$ cat config.mk
export PLATFORM = asap7
export DESIGN_NAME = hamming_scrub_ctrl
export DESIGN_NICKNAME = d
export VERILOG_FILES = /design/src/rtl/hamming_ctrl_pkg.sv /design/src/rtl/hamming_scrub_ctrl_timer.sv /design/src/rtl/hamming_scrub_ctrl.sv
export SDC_FILE = /design/constraint.sdc
export NUM_CORES = 1
export LEC_CHECK = 0
export ABC_CLOCK_PERIOD_IN_PS = 440
export BUFFER_PORTS_ARGS = -buffer_cell BUFx2_ASAP7_75t_R
export CAP_MARGIN = 0
export CELL_PAD_IN_SITES_DETAIL_PLACEMENT = 0
export CELL_PAD_IN_SITES_GLOBAL_PLACEMENT = 1
export CORE_MARGIN = 1.2
export CORE_UTILIZATION = 40
export CORNER = BC
export DETAILED_ROUTE_END_ITERATION = 8
export PLACE_DENSITY = 0.81
export SETUP_SLACK_MARGIN = 5.0
export SYNTH_ARGS = -nofsm -noshare
export SYNTH_HDL_FRONTEND = slang
export SYNTH_SLANG_ARGS = --single-unit
$ cat constraint.sdc
# times in ps, capacitances in fF
create_clock -name clk -period 440 [get_ports clk]
set_input_delay 88 -clock clk [delete_from_list [all_inputs] [get_ports clk]]
set_output_delay 88 -clock clk [all_outputs]
set_load 5 [all_outputs]
$ cat src/rtl/hamming_ctrl_pkg.sv
// Shared types and helpers for the Hamming scrub controller.
package hamming_ctrl_pkg;

   localparam int unsigned ERR_W   = 2;
   localparam int unsigned SYN_MAX = 16;

   localparam logic [ERR_W-1:0] ERR_NONE    = 2'd0;
   localparam logic [ERR_W-1:0] ERR_DOUBLE  = 2'd1;
   localparam logic [ERR_W-1:0] ERR_TIMEOUT = 2'd2;
   localparam logic [ERR_W-1:0] ERR_VERIFY  = 2'd3;

   typedef enum logic [2:0] {
      ST_RUN,
      ST_DRAIN,
      ST_CHECK,
      ST_CORRECT,
      ST_VERIFY,
      ST_FAULT
   } scrub_state_t;

   typedef enum logic [1:0] {
      CLEAN,
      SINGLE,
      DOUBLE
   } chk_class_t;

   // A parity-bit-only upset (zero syndrome, overall mismatch) is correctable like a data-bit upset.
   function automatic chk_class_t classify(input logic [SYN_MAX-1:0] syndrome, input logic ovr);
      chk_class_t cls;
      if (ovr)
         cls = SINGLE;
      else if (syndrome == '0)
         cls = CLEAN;
      else
         cls = DOUBLE;
      return cls;
   endfunction

endpackage

$ cat src/rtl/hamming_scrub_ctrl_timer.sv
// Scrub period counter: counts while running, expiry flag on the last cycle of the period.
module scrub_timer #(
   parameter int unsigned PERIOD = 64
) (
   input  logic clk,
   input  logic rst,
   input  logic run,
   input  logic clr,
   output logic expire_c
);

   localparam int unsigned TW = $clog2(PERIOD);

   logic [TW-1:0] count;

   always_ff @(posedge clk or negedge rst) begin
      if (!rst)
         count <= '0;
      else if (clr)
         count <= '0;
      else if (run)
         count <= count + TW'(1);
   end

   assign expire_c = run && (count == TW'(PERIOD - 1));

endmodule

$ cat src/rtl/hamming_scrub_ctrl.sv
// Sequences the protected counter: gates counting, runs periodic/requested scrubs, reports faults.
module hamming_scrub_ctrl
   import hamming_ctrl_pkg::*;
#(
   parameter int unsigned SCRUB_PERIOD = 64,
   parameter int unsigned SYN_W        = 5,
   parameter int unsigned CHK_TIMEOUT  = 8,
   parameter int unsigned CNT_W        = 8
) (
   input  logic             clk,
   input  logic             rst,
   input  logic             enable,
   input  logic             scrub_req,
   input  logic             fault_clr,
   input  logic             chk_valid,
   input  logic [SYN_W-1:0] syndrome,
   input  logic             ovr_par_err,
   output logic             cnt_en,
   output logic             chk_start,
   output logic             corr_we,
   output logic             busy,
   output logic             fatal,
   output logic [1:0]       err_cause,
   output logic [CNT_W-1:0] err_corr_cnt
);

   localparam int unsigned WAIT_W = $clog2(CHK_TIMEOUT + 1);

   scrub_state_t     state, next_state;
   chk_class_t       cls;
   logic             pending, pending_d;
   logic [WAIT_W-1:0] wait_cnt, wait_d;
   logic             chk_start_d, corr_we_d, busy_d, fatal_d;
   logic [1:0]       err_cause_d;
   logic [CNT_W-1:0] corr_cnt_d;
   logic             expire_c, timer_clr, timed_out;

   assign cls       = classify(SYN_MAX'(syndrome), ovr_par_err);
   assign timed_out = (wait_cnt == WAIT_W'(CHK_TIMEOUT - 1));
   assign timer_clr = (state != ST_RUN) || (next_state != ST_RUN);

   // Counting is only allowed in RUN and is forced low while reset is asserted.
   assign cnt_en = enable && rst && (state == ST_RUN);

   scrub_timer #(.PERIOD(SCRUB_PERIOD)) u_timer (
      .clk      (clk),
      .rst      (rst),
      .run      (state == ST_RUN),
      .clr      (timer_clr),
      .expire_c (expire_c)
   );

   always_ff @(posedge clk or negedge rst) begin
      if (!rst) begin
         state        <= ST_RUN;
         pending      <= 1'b0;
         wait_cnt     <= '0;
         chk_start    <= 1'b0;
         corr_we      <= 1'b0;
         busy         <= 1'b0;
         fatal        <= 1'b0;
         err_cause    <= ERR_NONE;
         err_corr_cnt <= '0;
      end else begin
         state        <= next_state;
         pending      <= pending_d;
         wait_cnt     <= wait_d;
         chk_start    <= chk_start_d;
         corr_we      <= corr_we_d;
         busy         <= busy_d;
         fatal        <= fatal_d;
         err_cause    <= err_cause_d;
         err_corr_cnt <= corr_cnt_d;
      end
   end

   always_comb begin
      next_state  = state;
      pending_d   = pending;
      wait_d      = '0;
      err_cause_d = err_cause;
      corr_cnt_d  = err_corr_cnt;

      case (state)
         ST_RUN: begin
            if (expire_c || scrub_req || pending)
               next_state = ST_DRAIN;
         end
         ST_DRAIN:   next_state = ST_CHECK;
         ST_CHECK, ST_VERIFY: begin
            wait_d = wait_cnt + WAIT_W'(1);
            if (chk_valid) begin
               if (cls == CLEAN) begin
                  next_state = ST_RUN;
               end else if (state == ST_CHECK && cls == SINGLE) begin
                  next_state = ST_CORRECT;
               end else begin
                  next_state  = ST_FAULT;
                  err_cause_d = (state == ST_VERIFY) ? ERR_VERIFY : ERR_DOUBLE;
               end
            end else if (timed_out) begin
               next_state  = ST_FAULT;
               err_cause_d = ERR_TIMEOUT;
            end
         end
         ST_CORRECT: next_state = ST_VERIFY;
         ST_FAULT: begin
            if (fault_clr) begin
               next_state  = ST_RUN;
               err_cause_d = ERR_NONE;
            end
         end
         default:    next_state = ST_RUN;
      endcase

      // Requests during a scrub collapse into a single follow-up scrub.
      if (next_state == ST_DRAIN)
         pending_d = 1'b0;
      else if (scrub_req && state != ST_RUN)
         pending_d = 1'b1;

      chk_start_d = (state == ST_DRAIN   && next_state == ST_CHECK) ||
                    (state == ST_CORRECT && next_state == ST_VERIFY);
      corr_we_d   = (next_state == ST_CORRECT) && (state != ST_CORRECT);
      busy_d      = (next_state != ST_RUN);
      fatal_d     = (next_state == ST_FAULT);

      if (corr_we_d && err_corr_cnt != '1)
         corr_cnt_d = err_corr_cnt + CNT_W'(1);
   end

endmodule

Word-level counts from Yosys, hierarchy flattened
Cells that the tools add are included.

Input port bits: 12. Bits in registers: 28. Logic and storage cells: 76. Output and inout port bits: 15.

Muxes and demuxes: 21. Add/sub/neg operators: 3. Eq/ne operators: 19. Reductions and logical operators: 23.

Operators with widths (count): two-way mux 3 bit (6); two-way mux 2 bit (8); one-hot mux 3 bit (5 select lines) (1); equality test 3 x 2 -> 1 bit, second input constant (4); equality test 3 bit, second input constant (4); two-way mux 6 bit (2); logical AND 1 bit (9); != test 3 bit, second input constant (3); adder 8 x 1 -> 8 bit, second input constant (1); != test 8 bit, second input constant (1); adder 6 x 1 -> 6 bit, second input constant (1); equality test 3 x 1 -> 1 bit, second input constant (2); equality test 6 bit, second input constant (1); nonzero test 2 bit (3); nonzero test 3 bit (2); zero test 5 bit (1); AND reduction 5 bit (1); adder 4 x 1 -> 4 bit, second input constant (1); equality test 4 x 3 -> 1 bit, second input constant (1); logical OR 1 bit (4); two-way mux 4 bit (1); one-hot mux 2 bit (2 select lines) (1); zero test 3 bit (1); != test 3 x 2 -> 1 bit, second input constant (1); 5 further kinds (6).

Longest topological paths before layout
Gate-level depths: netlist of run 1.

Word-level depth: 12. Mapped depth: 7. Depth with buffers taken out: 6.

Modules after synthesis
From an unflattened synthesis of run 1, not the netlist that was laid out.

Cell total of the unflattened synthesis: 144. Area total of the unflattened synthesis: 21.156 µm².

By module, submodules not included: hamming_scrub_ctrl (instances 1, area each 16.942 µm², cells each 117, sequential area each 8.340 µm²); scrub_timer (instances 1, area each 4.214 µm², cells each 27, sequential area each 2.274 µm²).

Worst setup path after synthesis of run 1
No wires, ideal clock.

Path type: in2reg. Start: input syndrome[2]. End: register err_cause[1]. Setup time: 15.3 ps. Buffers on the path: 0. Stages on the path: 5. Path slack: 221.8 ps. Required time: 424.7 ps. Data arrival time: 202.9 ps. Path through: OR4x1 OR4x1 AND4x1 OR3x1 NAND3x1.

Word-level cells in the longest chain between the ends: 7. Elaborated cells between the ends (all ways): 9. Classes of those cells: eq/ne (3); mux (2); reduce/logical (4).

Ends and longest elaborated chain: start, declared (line hamming_scrub_ctrl.sv:16) `input logic [SYN_W-1:0] syndrome,`; zero test 5 bit (*) (line hamming_ctrl_pkg.sv:32) `else if (syndrome == '0)`; two-way mux 2 bit (*) (line hamming_ctrl_pkg.sv:32); two-way mux 2 bit (*) (line hamming_ctrl_pkg.sv:30) `if (ovr)`; equality test 2 x 1 -> 1 bit (line hamming_scrub_ctrl.sv:95) `end else if (state == ST_CHECK && cls == SINGLE) begin`; logical AND 1 bit (line hamming_scrub_ctrl.sv:95); != test 3 bit (no source line); AND reduction 5 bit (no source line) (*); end signal, assigned (line hamming_scrub_ctrl.sv:72) `err_cause <= err_cause_d;`; end, declared (line hamming_scrub_ctrl.sv:23) `output logic [1:0] err_cause,`.

Every way passes the cells marked *; elsewhere a longest branch is shown, timed or not. A chain may end at the register's enable or synchronous reset.

Final worst setup path of run 1
Start: register state[0]. End: output cnt_en.

Word-level cells in the longest chain between the ends: 2.

Ends and longest elaborated chain: start, declared (line hamming_scrub_ctrl.sv:29) `scrub_state_t state, next_state;`; start signal, assigned (line hamming_scrub_ctrl.sv:65) `state <= next_state;`; zero test 3 bit (line hamming_scrub_ctrl.sv:43) `assign cnt_en = enable && rst && (state == ST_RUN);`; logical AND 1 bit (line hamming_scrub_ctrl.sv:43); end, declared (line hamming_scrub_ctrl.sv:18) `output logic cnt_en,`.

No other way between the ends.

==> results.ini, run 1 <==
[routing]
wire_per_inst_um=1.45
drt_pass1_iterations=2
routed_wl_um=347
antenna_left=0
m4WireLength_um=24
drc=0
vias=1341
drt_iter0_drc=9
viasPerCell=5.59
wl_m2_um=127
wl_m3_um=177

[timing]
relSlewSlack_pct=71.5
setup_tns_ps=0
fin_skew_ps=3.32
worst_pin_slew_ps=91.3
rsz0062_at_grt=no
max_clock_freq_ghz=3.55
min_period_ps=282
holdWs_ps=39.3
fin_crit_sh_pct=64.1
final_max_slew_viol_count=0
setup_viol=0
hold_violations=0

[cells_and_area]
n_antenna_cell=0
area_growth_pct=22.5
drive_gt1_share_pct=29.8
post-route-cell-area_um2=25.3
nNetsFinal=201

[clock_network]
cts_root_buffer=BUFx2
htree_levels=1
post_cts_resized=0
numCtsBuffers=3
cts_hold_buf=0
clk_pin_slew_worst_paths_ps=34
cts_setup_buffers=0
cts_buffer_depth=2
clock_latency_ps=38
cts_tree=done
cts_sinks=28

[grt]
grt_pass1_wl_um=570
grtUsagem3_pct=10.5
grtUsagem2_pct=9.30
first_global_vias=1352
busiest_layer=M3
grt.overflow.total=0
grt_max_degree=30
use_m4_pct=1.90
grt_usage_pct=4.85

[critical_path]
rrSetupSlack_ps=227
startpoint_type=flop
cp_cell_sequence=AND3x1 -> AND3x1 -> BUFx2
cp_num_buf_inv=1
cp_max_fo=10
crit_family=flip-flops
cpMostUsedCell=AND3x1
crit_required_ps=352
path_class=reg -> out
critPathCaptureType=primary output
arrival_ps=194
max_stage_delay_ps=72
cp_slowest_cell=DFFASRHQNx1

[placed_design]
io_buffers=26
dp_hpwl_um=270
place_area_um2=24.9
gp_congestion=0.517

[floorplan]
die_height_um=9.58
floorplan.rows=26
initial_core_util_pct=41.2
die_x_um=9.58
core_region_area_um2=50.0
io_pins=27
die_area_um2=91.8

[synth]
synth_seq_cells=28
ys_seq_area_share_pct=51.5
synth_warnings=1
synth.distinct_cells=31
syn_inst=134
synth_flop_cell=DFFASRHQNx1
yosysMostFrequentCell=DFFASRHQNx1
synth_area_per_cell_um2=0.154
yosysTopAreaCell=DFFASRHQNx1
synthArstFlopShare_pct=100
synthTopCellsByArea=DFFASRHQNx1 (51%), AND3x1 (6.8%), OR3x1 (4.7%)
synth_top_cells_by_count=DFFASRHQNx1 (28), INVx1 (19), AND3x1 (16)
netlist.area_leader.share_pct=51.5
synth_area_um2=20.6

[outcome]
status=finished clean

[power_and_ir_drop]
vdd.ir_drop.worst_uv=3280
p_total_uw=375
p_leak_nw=11.6
powerDensity_nw_per_um2=14900

[min_path]
hp-class=reg -> reg

[job]
cap_viol_max_count=0

[state kept, by name, summed over array words and instances, names as in the netlist]
name           cells
wait_cnt           4
chk_start          1
busy               1
corr_we            1
pending            1
u_timer.count      6
state              3
err_cause          2
err_corr_cnt       8
fatal              1
[per-stage QoR]
step	utilization (%)	setup WS, ps	cells
after floorplan	-	222	161
after global placement	49.7	170	236
after detailed placement	49.7	170	236
after CTS	50.5	157	240
after global routing	50.5	151	240
final	50.5	158	240
[where the power goes]
part | switching (mW) | internal (mW) | leakage (nW)
clock network | 0.0284 | 0.0197 | 0.283
registers | 0.0344 | 0.118 | 3.08
logic | 0.0956 | 0.0793 | 8.24
total | 0.158 | 0.217 | 11.6
[cells in the final DEF, fill, tap and decap left out, types with 3 or more instances in the layout]
cell         instances
OR2x2                3
BUFx2               29
DFFASRHQNx1         28
TIEHIx1             28
XOR2x2               4
NOR2x1               3
INVx1               19
NAND2x1              4
OR3x1               11
XNOR2x2              3
OAI21x1              5
AND2x2               9
AOI21x1              4
AND3x1              16
OR4x1                3
[kinds of logic after synthesis]
logic type	count (synthesis)	share of synthesized area, %
AOI/OAI and AO/OA	14	7.85
and+or+nand+nor	57	26.7
buffers and inverters	25	6.65
DFF	28	51.5
other	1	0.212
xor gates and xnor gates	9	7.14
[metal layers]
layer	vias to the layer above	share of wire, %
M7	-	0
M6	0	0
M5	0	5.2
M4	20	6.9
M3	66	51
M2	740	37
M1	515	-
[layout make-up]
| cell class | instances | area (um^2) |
|---|---|---|
| Multi-Input combinational cell | 80 | 8.59 |
| Sequential cell | 28 | 10.6 |
| Timing Repair Buffer | 26 | 1.90 |
| Fill cell | 281 | 24.8 |
| Inverter | 22 | 1.02 |
| Clock buffer | 4 | 0.394 |
| Tie cell | 28 | 1.22 |
| Tap cell | 52 | 1.52 |
[final timing paths]
check / from / to / cells past startpoint
max: state[0] / cnt_en / 3
min: pending / pending / 1
max reg2reg: state[0] / err_corr_cnt[4] / 6
min reg2reg: pending / pending / 1
max in group asynchronous: rst / wait_cnt[0] / 1
min in group asynchronous: rst / fatal / 1
No activity file was read; power rests on OpenSTA's default activity.
==> inputs of run 2 (changes only) <==
ABC_CLOCK_PERIOD_IN_PS = 230   (was 440)
PLACE_DENSITY = 0.83   (was 0.81)
clock period = 230 ps   (was 440 ps; I/O delays follow)
==> run 2 against run 1 <==
- final area increased by 0.98%
- routed wire length decreased by 2.0%
- global-route usage about the same
- worst setup slack got worse by 150 ps
- sequential power increased by 80%
- utilization increased by 0.50 points
- clock skew increased by 0.68 ps
- via count increased by 0.52%
- first-iteration DRC count increased to 3.4 times the previous value
- register-to-register slack got worse by 200 ps
==> results.ini, run 2 (same netlist as run 1, synthesis figures left out) <==
[outcome]
status=finished clean

[job]
cap_viol_max_count=0

[clock_network]
post_cts_resized=0
cts_buffer_depth=2
cts_root_buffer=BUFx2
clk_pin_slew_worst_paths_ps=35
clock_latency_ps=39
numCtsBuffers=3
cts_tree=done
cts_sinks=28
htree_levels=1

[power_and_ir_drop]
p_total_uw=715
vdd.ir_drop.worst_uv=5630
p_leak_nw=11.8
powerDensity_nw_per_um2=28000

[critical_path]
cp_slowest_cell=DFFASRHQNx1
arrival_ps=171
critPathCaptureType=primary output
max_stage_delay_ps=55
cpMostUsedCell=AND3x1
crit_required_ps=184
cp_cell_sequence=AND3x1 -> AND3x1 -> BUFx2
cp_max_fo=7
startpoint_type=flop
path_class=reg -> out

[placed_design]
place_area_um2=25.0
dp_hpwl_um=272
dp.cells=238
io_buffers=26
pre_cts_slack_ps=31.6
gp_congestion=0.551

[floorplan]
die_area_um2=91.8
floorplan.rows=26
initial_core_util_pct=41.2
die_height_um=9.58
die_x_um=9.58
core_region_area_um2=50.0
io_pins=27

[cells_and_area]
post-route-cell-area_um2=25.5
drive_gt1_share_pct=31.3
nNetsFinal=205
reg_top3=err_corr_cnt (8), u_timer.count (6), wait_cnt (4)
n_antenna_cell=0
final_common_cell=BUFx2
final_cell_mix=BUFx2 (29), DFFASRHQNx1 (28), TIEHIx1 (28), INVx1 (19), AND3x1 (16)
final_core_util_pct=51.0
largest-register=err_corr_cnt
largest_reg_flops=8
fin_cells=244
fillers=285
area_growth_pct=23.7

[timing]
setup_viol=0
fin_crit_sh_pct=94.3
setup_tns_ps=0
fin_skew_ps=4.00
worst_pin_slew_ps=63.1
final_max_slew_viol_count=0
setup_ws_ps=13.1
min_period_ps=217
relSlewSlack_pct=80.3
holdWs_ps=17.3
rsz0062_at_grt=no
hold_violations=0
max_clock_freq_ghz=4.61

[routing]
antenna_left=0
drc=0
drt_pass1_iterations=3
drt_iter0_drc=31
wire_per_inst_um=1.39
viasPerCell=5.52
vias=1348
routed_wl_um=340

[grt]
first_global_vias=1357
grt.overflow.total=0
grt_usage_pct=4.89
busiest_layer=M2
grtUsagem3_pct=10.2
use_m4_pct=1.59
grt_max_degree=29
grtUsagem2_pct=10.4
grt_pass1_wl_um=577

[min_path]
hp-class=in -> reg

==> run 2: final timing paths <==
path / start / to / slack [ps] / cells after the start
hold reg to reg: pending / pending / 38 / 1
max in group asynchronous: rst / err_corr_cnt[4] / 190 / 2
min in group asynchronous: rst / fatal / 19 / 2
setup / recovery: state[0] / cnt_en / 13 / 3
setup reg to reg: state[2] / err_corr_cnt[4] / 28 / 7
hold / removal: scrub_req / pending / 17 / 3
==> run 2: worst max-delay path, delay by kind of cell, from the launching register on <==
| kind | cells | cell delay [ps] |
|---|---|---|
| buffers and inverters | 1 | 19 |
| flip-flops | 1 | 54 |
| AND/OR/NAND/NOR | 2 | 58 |
==> run 2: cell type report <==
type | instances | area, um^2 | share of cell area [%]
clock buffer | 3 | 0.219 | 0.858
clock inverter | 1 | 0.0729 | 0.286
inverter | 22 | 1.02 | 4.00
multi-input combinational | 80 | 8.59 | 33.7
sequential | 28 | 10.6 | 41.6
tap | 52 | 1.52 | 5.95
tie | 28 | 1.22 | 4.80
timing repair buffer | 30 | 2.25 | 8.81
==> run 2: what timing repair did <==
action / 4_1_cts / 5_1_grt
setup buffers: 2 / 0
endpoints found under the setup margin: 1 / 0
hold buffers: 0 / 0
==> run 2: per-layer routing <==
layer  share of wire [%]  routed length, um  vias up
M1                     -                  -      524
M2                    36                122      743
M3                    51                172       64
M4                   8.8                 30       17
M5                   4.1                 14        0
M6                     0                  0        0
M7                     0                  0        -
==> run 2: power by group <==
group          leakage, nW  switching, mW  total (mW)  internal [mW]
combinational         8.57          0.203       0.365          0.162
sequential            3.08         0.0484       0.273          0.225
clock                0.179         0.0562      0.0768         0.0207
==> inputs of run 3 (changes only) <==
ABC_AREA = 1   (was not set)
CORE_UTILIZATION = 41   (was 40)
PLACE_DENSITY = 0.85   (was 0.83)
==> run 3 against run 2 <==
- via count up 7.5%
- final area up 13%
- largest power group unchanged
- sequential cell count unchanged
- critical endpoint is now err_corr_cnt[2]
- power up 23%
- non-clock buffer count up 4
- utilization up 2.1 points
- synthesized cell count up 22%
- critical path type is now reg -> reg
==> results.ini, run 3 <==
[synth]
synth_seq_cells=28
synthTopCellsByArea=DFFASRHQNx1 (46%), NAND2x1 (7.9%), NOR2x1 (7.9%)
yosysTopAreaCell=DFFASRHQNx1
ys_seq_area_share_pct=45.7
synth_flop_cell=DFFASRHQNx1
synth_area_per_cell_um2=0.143
synthArstFlopShare_pct=100
syn_inst=163
synth_top_cells_by_count=INVx1 (34), DFFASRHQNx1 (28), NAND2x1 (21), NOR2x1 (21), OAI21x1 (11)
netlist.area_leader.share_pct=45.7
synth_area_um2=23.2
synth.distinct_cells=23
synth_warnings=1
yosysMostFrequentCell=INVx1

[power_and_ir_drop]
p_leak_nw=13.6
vdd.ir_drop.worst_uv=5450
powerDensity_nw_per_um2=30400

[critical_path]
crit_family=simple AND/OR/NAND/NOR gates
cp_cell_sequence=NOR2x1 -> AND2x2 -> NAND2x1 -> NOR2x1 -> NAND2x1 -> NOR2x1 -> AOI21x1 -> BUFx4f -> NAND2x1 -> OAI21x1
crit_required_ps=258
cp-startpoint=err_corr_cnt[0]
cp_num_buf_inv=1
max_stage_delay_ps=53
startpoint_type=flop
rrSetupSlack_ps=16
critPathCaptureType=flop
r2r-end=err_corr_cnt[2]
cp_max_fo=8
reg2reg_from=err_corr_cnt[0]
r2r_cells=10
arrival_ps=242
cp_slowest_cell=DFFASRHQNx1
path_class=reg -> reg

[grt]
grt_pass1_wl_um=587
grt.overflow.total=0
first_global_vias=1361
grt_usage_pct=4.51
grt_max_degree=29

[timing]
fin_skew_ps=4.12
fin_crit_sh_pct=92.8
rsz0062_at_grt=no
setup_viol=0
final_max_slew_viol_count=0
max_clock_freq_ghz=4.68
setup_tns_ps=0
hold_violations=0
holdWs_ps=20.2
relSlewSlack_pct=79.9
min_period_ps=214
worst_pin_slew_ps=64.5

[placed_design]
place_area_um2=27.9
io_buffers=26
dp_hpwl_um=276
dp.cells=272
gp_congestion=0.514

[clock_network]
cts_sinks=28
htree_levels=1
clock_latency_ps=39
clk_pin_slew_worst_paths_ps=36
numCtsBuffers=3
cts_tree=done
cts_root_buffer=BUFx2
cts_hold_buf=0
cts_buffer_depth=2

[min_path]
min_path_cells=3
min_to=pending
hp-class=in -> reg
min_from=scrub_req

[floorplan]
die_area_um2=98.6
floorplan.rows=27
core_region_area_um2=54.3
io_pins=27
initial_core_util_pct=42.8
die_x_um=9.93
die_height_um=9.93

[cells_and_area]
fin_cells=280
n_antenna_cell=0
post-route-cell-area_um2=28.8
final_common_cell=INVx1
largest_reg_flops=8
nNetsFinal=239
area_growth_pct=24.0
final_core_util_pct=53.0
final_cell_mix=INVx1 (34), BUFx2 (29), DFFASRHQNx1 (28), TIEHIx1 (28), NAND2x1 (21)
largest-register=err_corr_cnt
fillers=313
reg_top3=err_corr_cnt (8), u_timer.count (6), wait_cnt (4)
drive_gt1_share_pct=28.8

[routing]
routed_wl_um=334
drc=0
wire_per_inst_um=1.19
antenna_left=0
vias=1449
viasPerCell=5.18
drt_iter0_drc=21
drt_pass1_iterations=2

[outcome]
status=finished clean

[job]
cap_viol_max_count=0

[run 3: cell count changes after synthesis, moves of 4 or more]
cell and change:
NOR2x1 +18, AND2x2 -4, XOR2x2 +5, OAI21x1 +6
AND3x1 -11, OR3x1 -11, INVx1 +15, NAND2x1 +17
[run 3: layout make-up]
| class | count | area [um^2] | share of cell area, % |
|---|---|---|---|
| clock buffer | 3 | 0.219 | 0.759 |
| timing repair buffer | 34 | 2.62 | 9.11 |
| tie | 28 | 1.22 | 4.25 |
| clock inverter | 1 | 0.0729 | 0.253 |
| tap | 54 | 1.57 | 5.47 |
| sequential | 28 | 10.6 | 36.8 |
| multi-input combinational | 96 | 10.9 | 37.8 |
| inverter | 36 | 1.60 | 5.57 |
[run 3: routing by layer]
layer	wire, um	global-route usage, %
M7	0	0
M6	0	0
M5	16	1.92
M4	19	1.19
M3	165	8.82
M2	133	10.1
[run 3: cell families (layout without fill, tap and decap cells)]
kind of cell / after synthesis / in the layout / synth area share, %
and+or+nand+nor: 63 / 63 / 27.3
buffers and inverters: 38 / 74 / 8.16
DFF: 28 / 28 / 45.7
AOI/OAI and AO/OA: 22 / 22 / 11.1
xor gates and xnor gates: 11 / 11 / 7.59
other: 1 / 28 / 0.188
[run 3: worst register-to-register path, stage by stage (launching register included)]
cell and delay (ps):
DFFASRHQNx1 53, NOR2x1 15, AND2x2 20, NAND2x1 12, NOR2x1 14, NAND2x1 16
NOR2x1 16, AOI21x1 18, BUFx4f 22, NAND2x1 11, OAI21x1 6
[run 3: worst max-delay path by stage]
stage                     depth (start not counted)         endpoint
final                                            10  err_corr_cnt[2]
after floorplan                                  10  err_corr_cnt[4]
after CTS                                         4           cnt_en
after global routing                             10  err_corr_cnt[2]
after global placement                           10  err_corr_cnt[4]
after detailed placement                         10  err_corr_cnt[4]
[run 3: power breakdown]
| part | internal (mW) | switching, mW |
|---|---|---|
| Combinational | 0.204 | 0.316 |
| Sequential | 0.235 | 0.0437 |
| Clock | 0.0207 | 0.0567 |
| Total | 0.460 | 0.416 |
[run 3: repair_timing]
| action | in CTS | in global routing |
|---|---|---|
| hold endpoints to repair | 0 | 0 |
| setup buffers | 4 | 0 |
| endpoints found under the setup margin | 1 | 10 |
| gates resized for setup | 0 | 3 |
[run 3: metrics by stage]
stage / setup WS (ps) / total power [mW]
floorplan: 21.8 / 0.700
global placement: 22.2 / 0.779
detailed placement: 18.7 / 0.781
CTS: 12.7 / 0.872
global route: 6.33 / 0.912
finish: 16.5 / 0.876
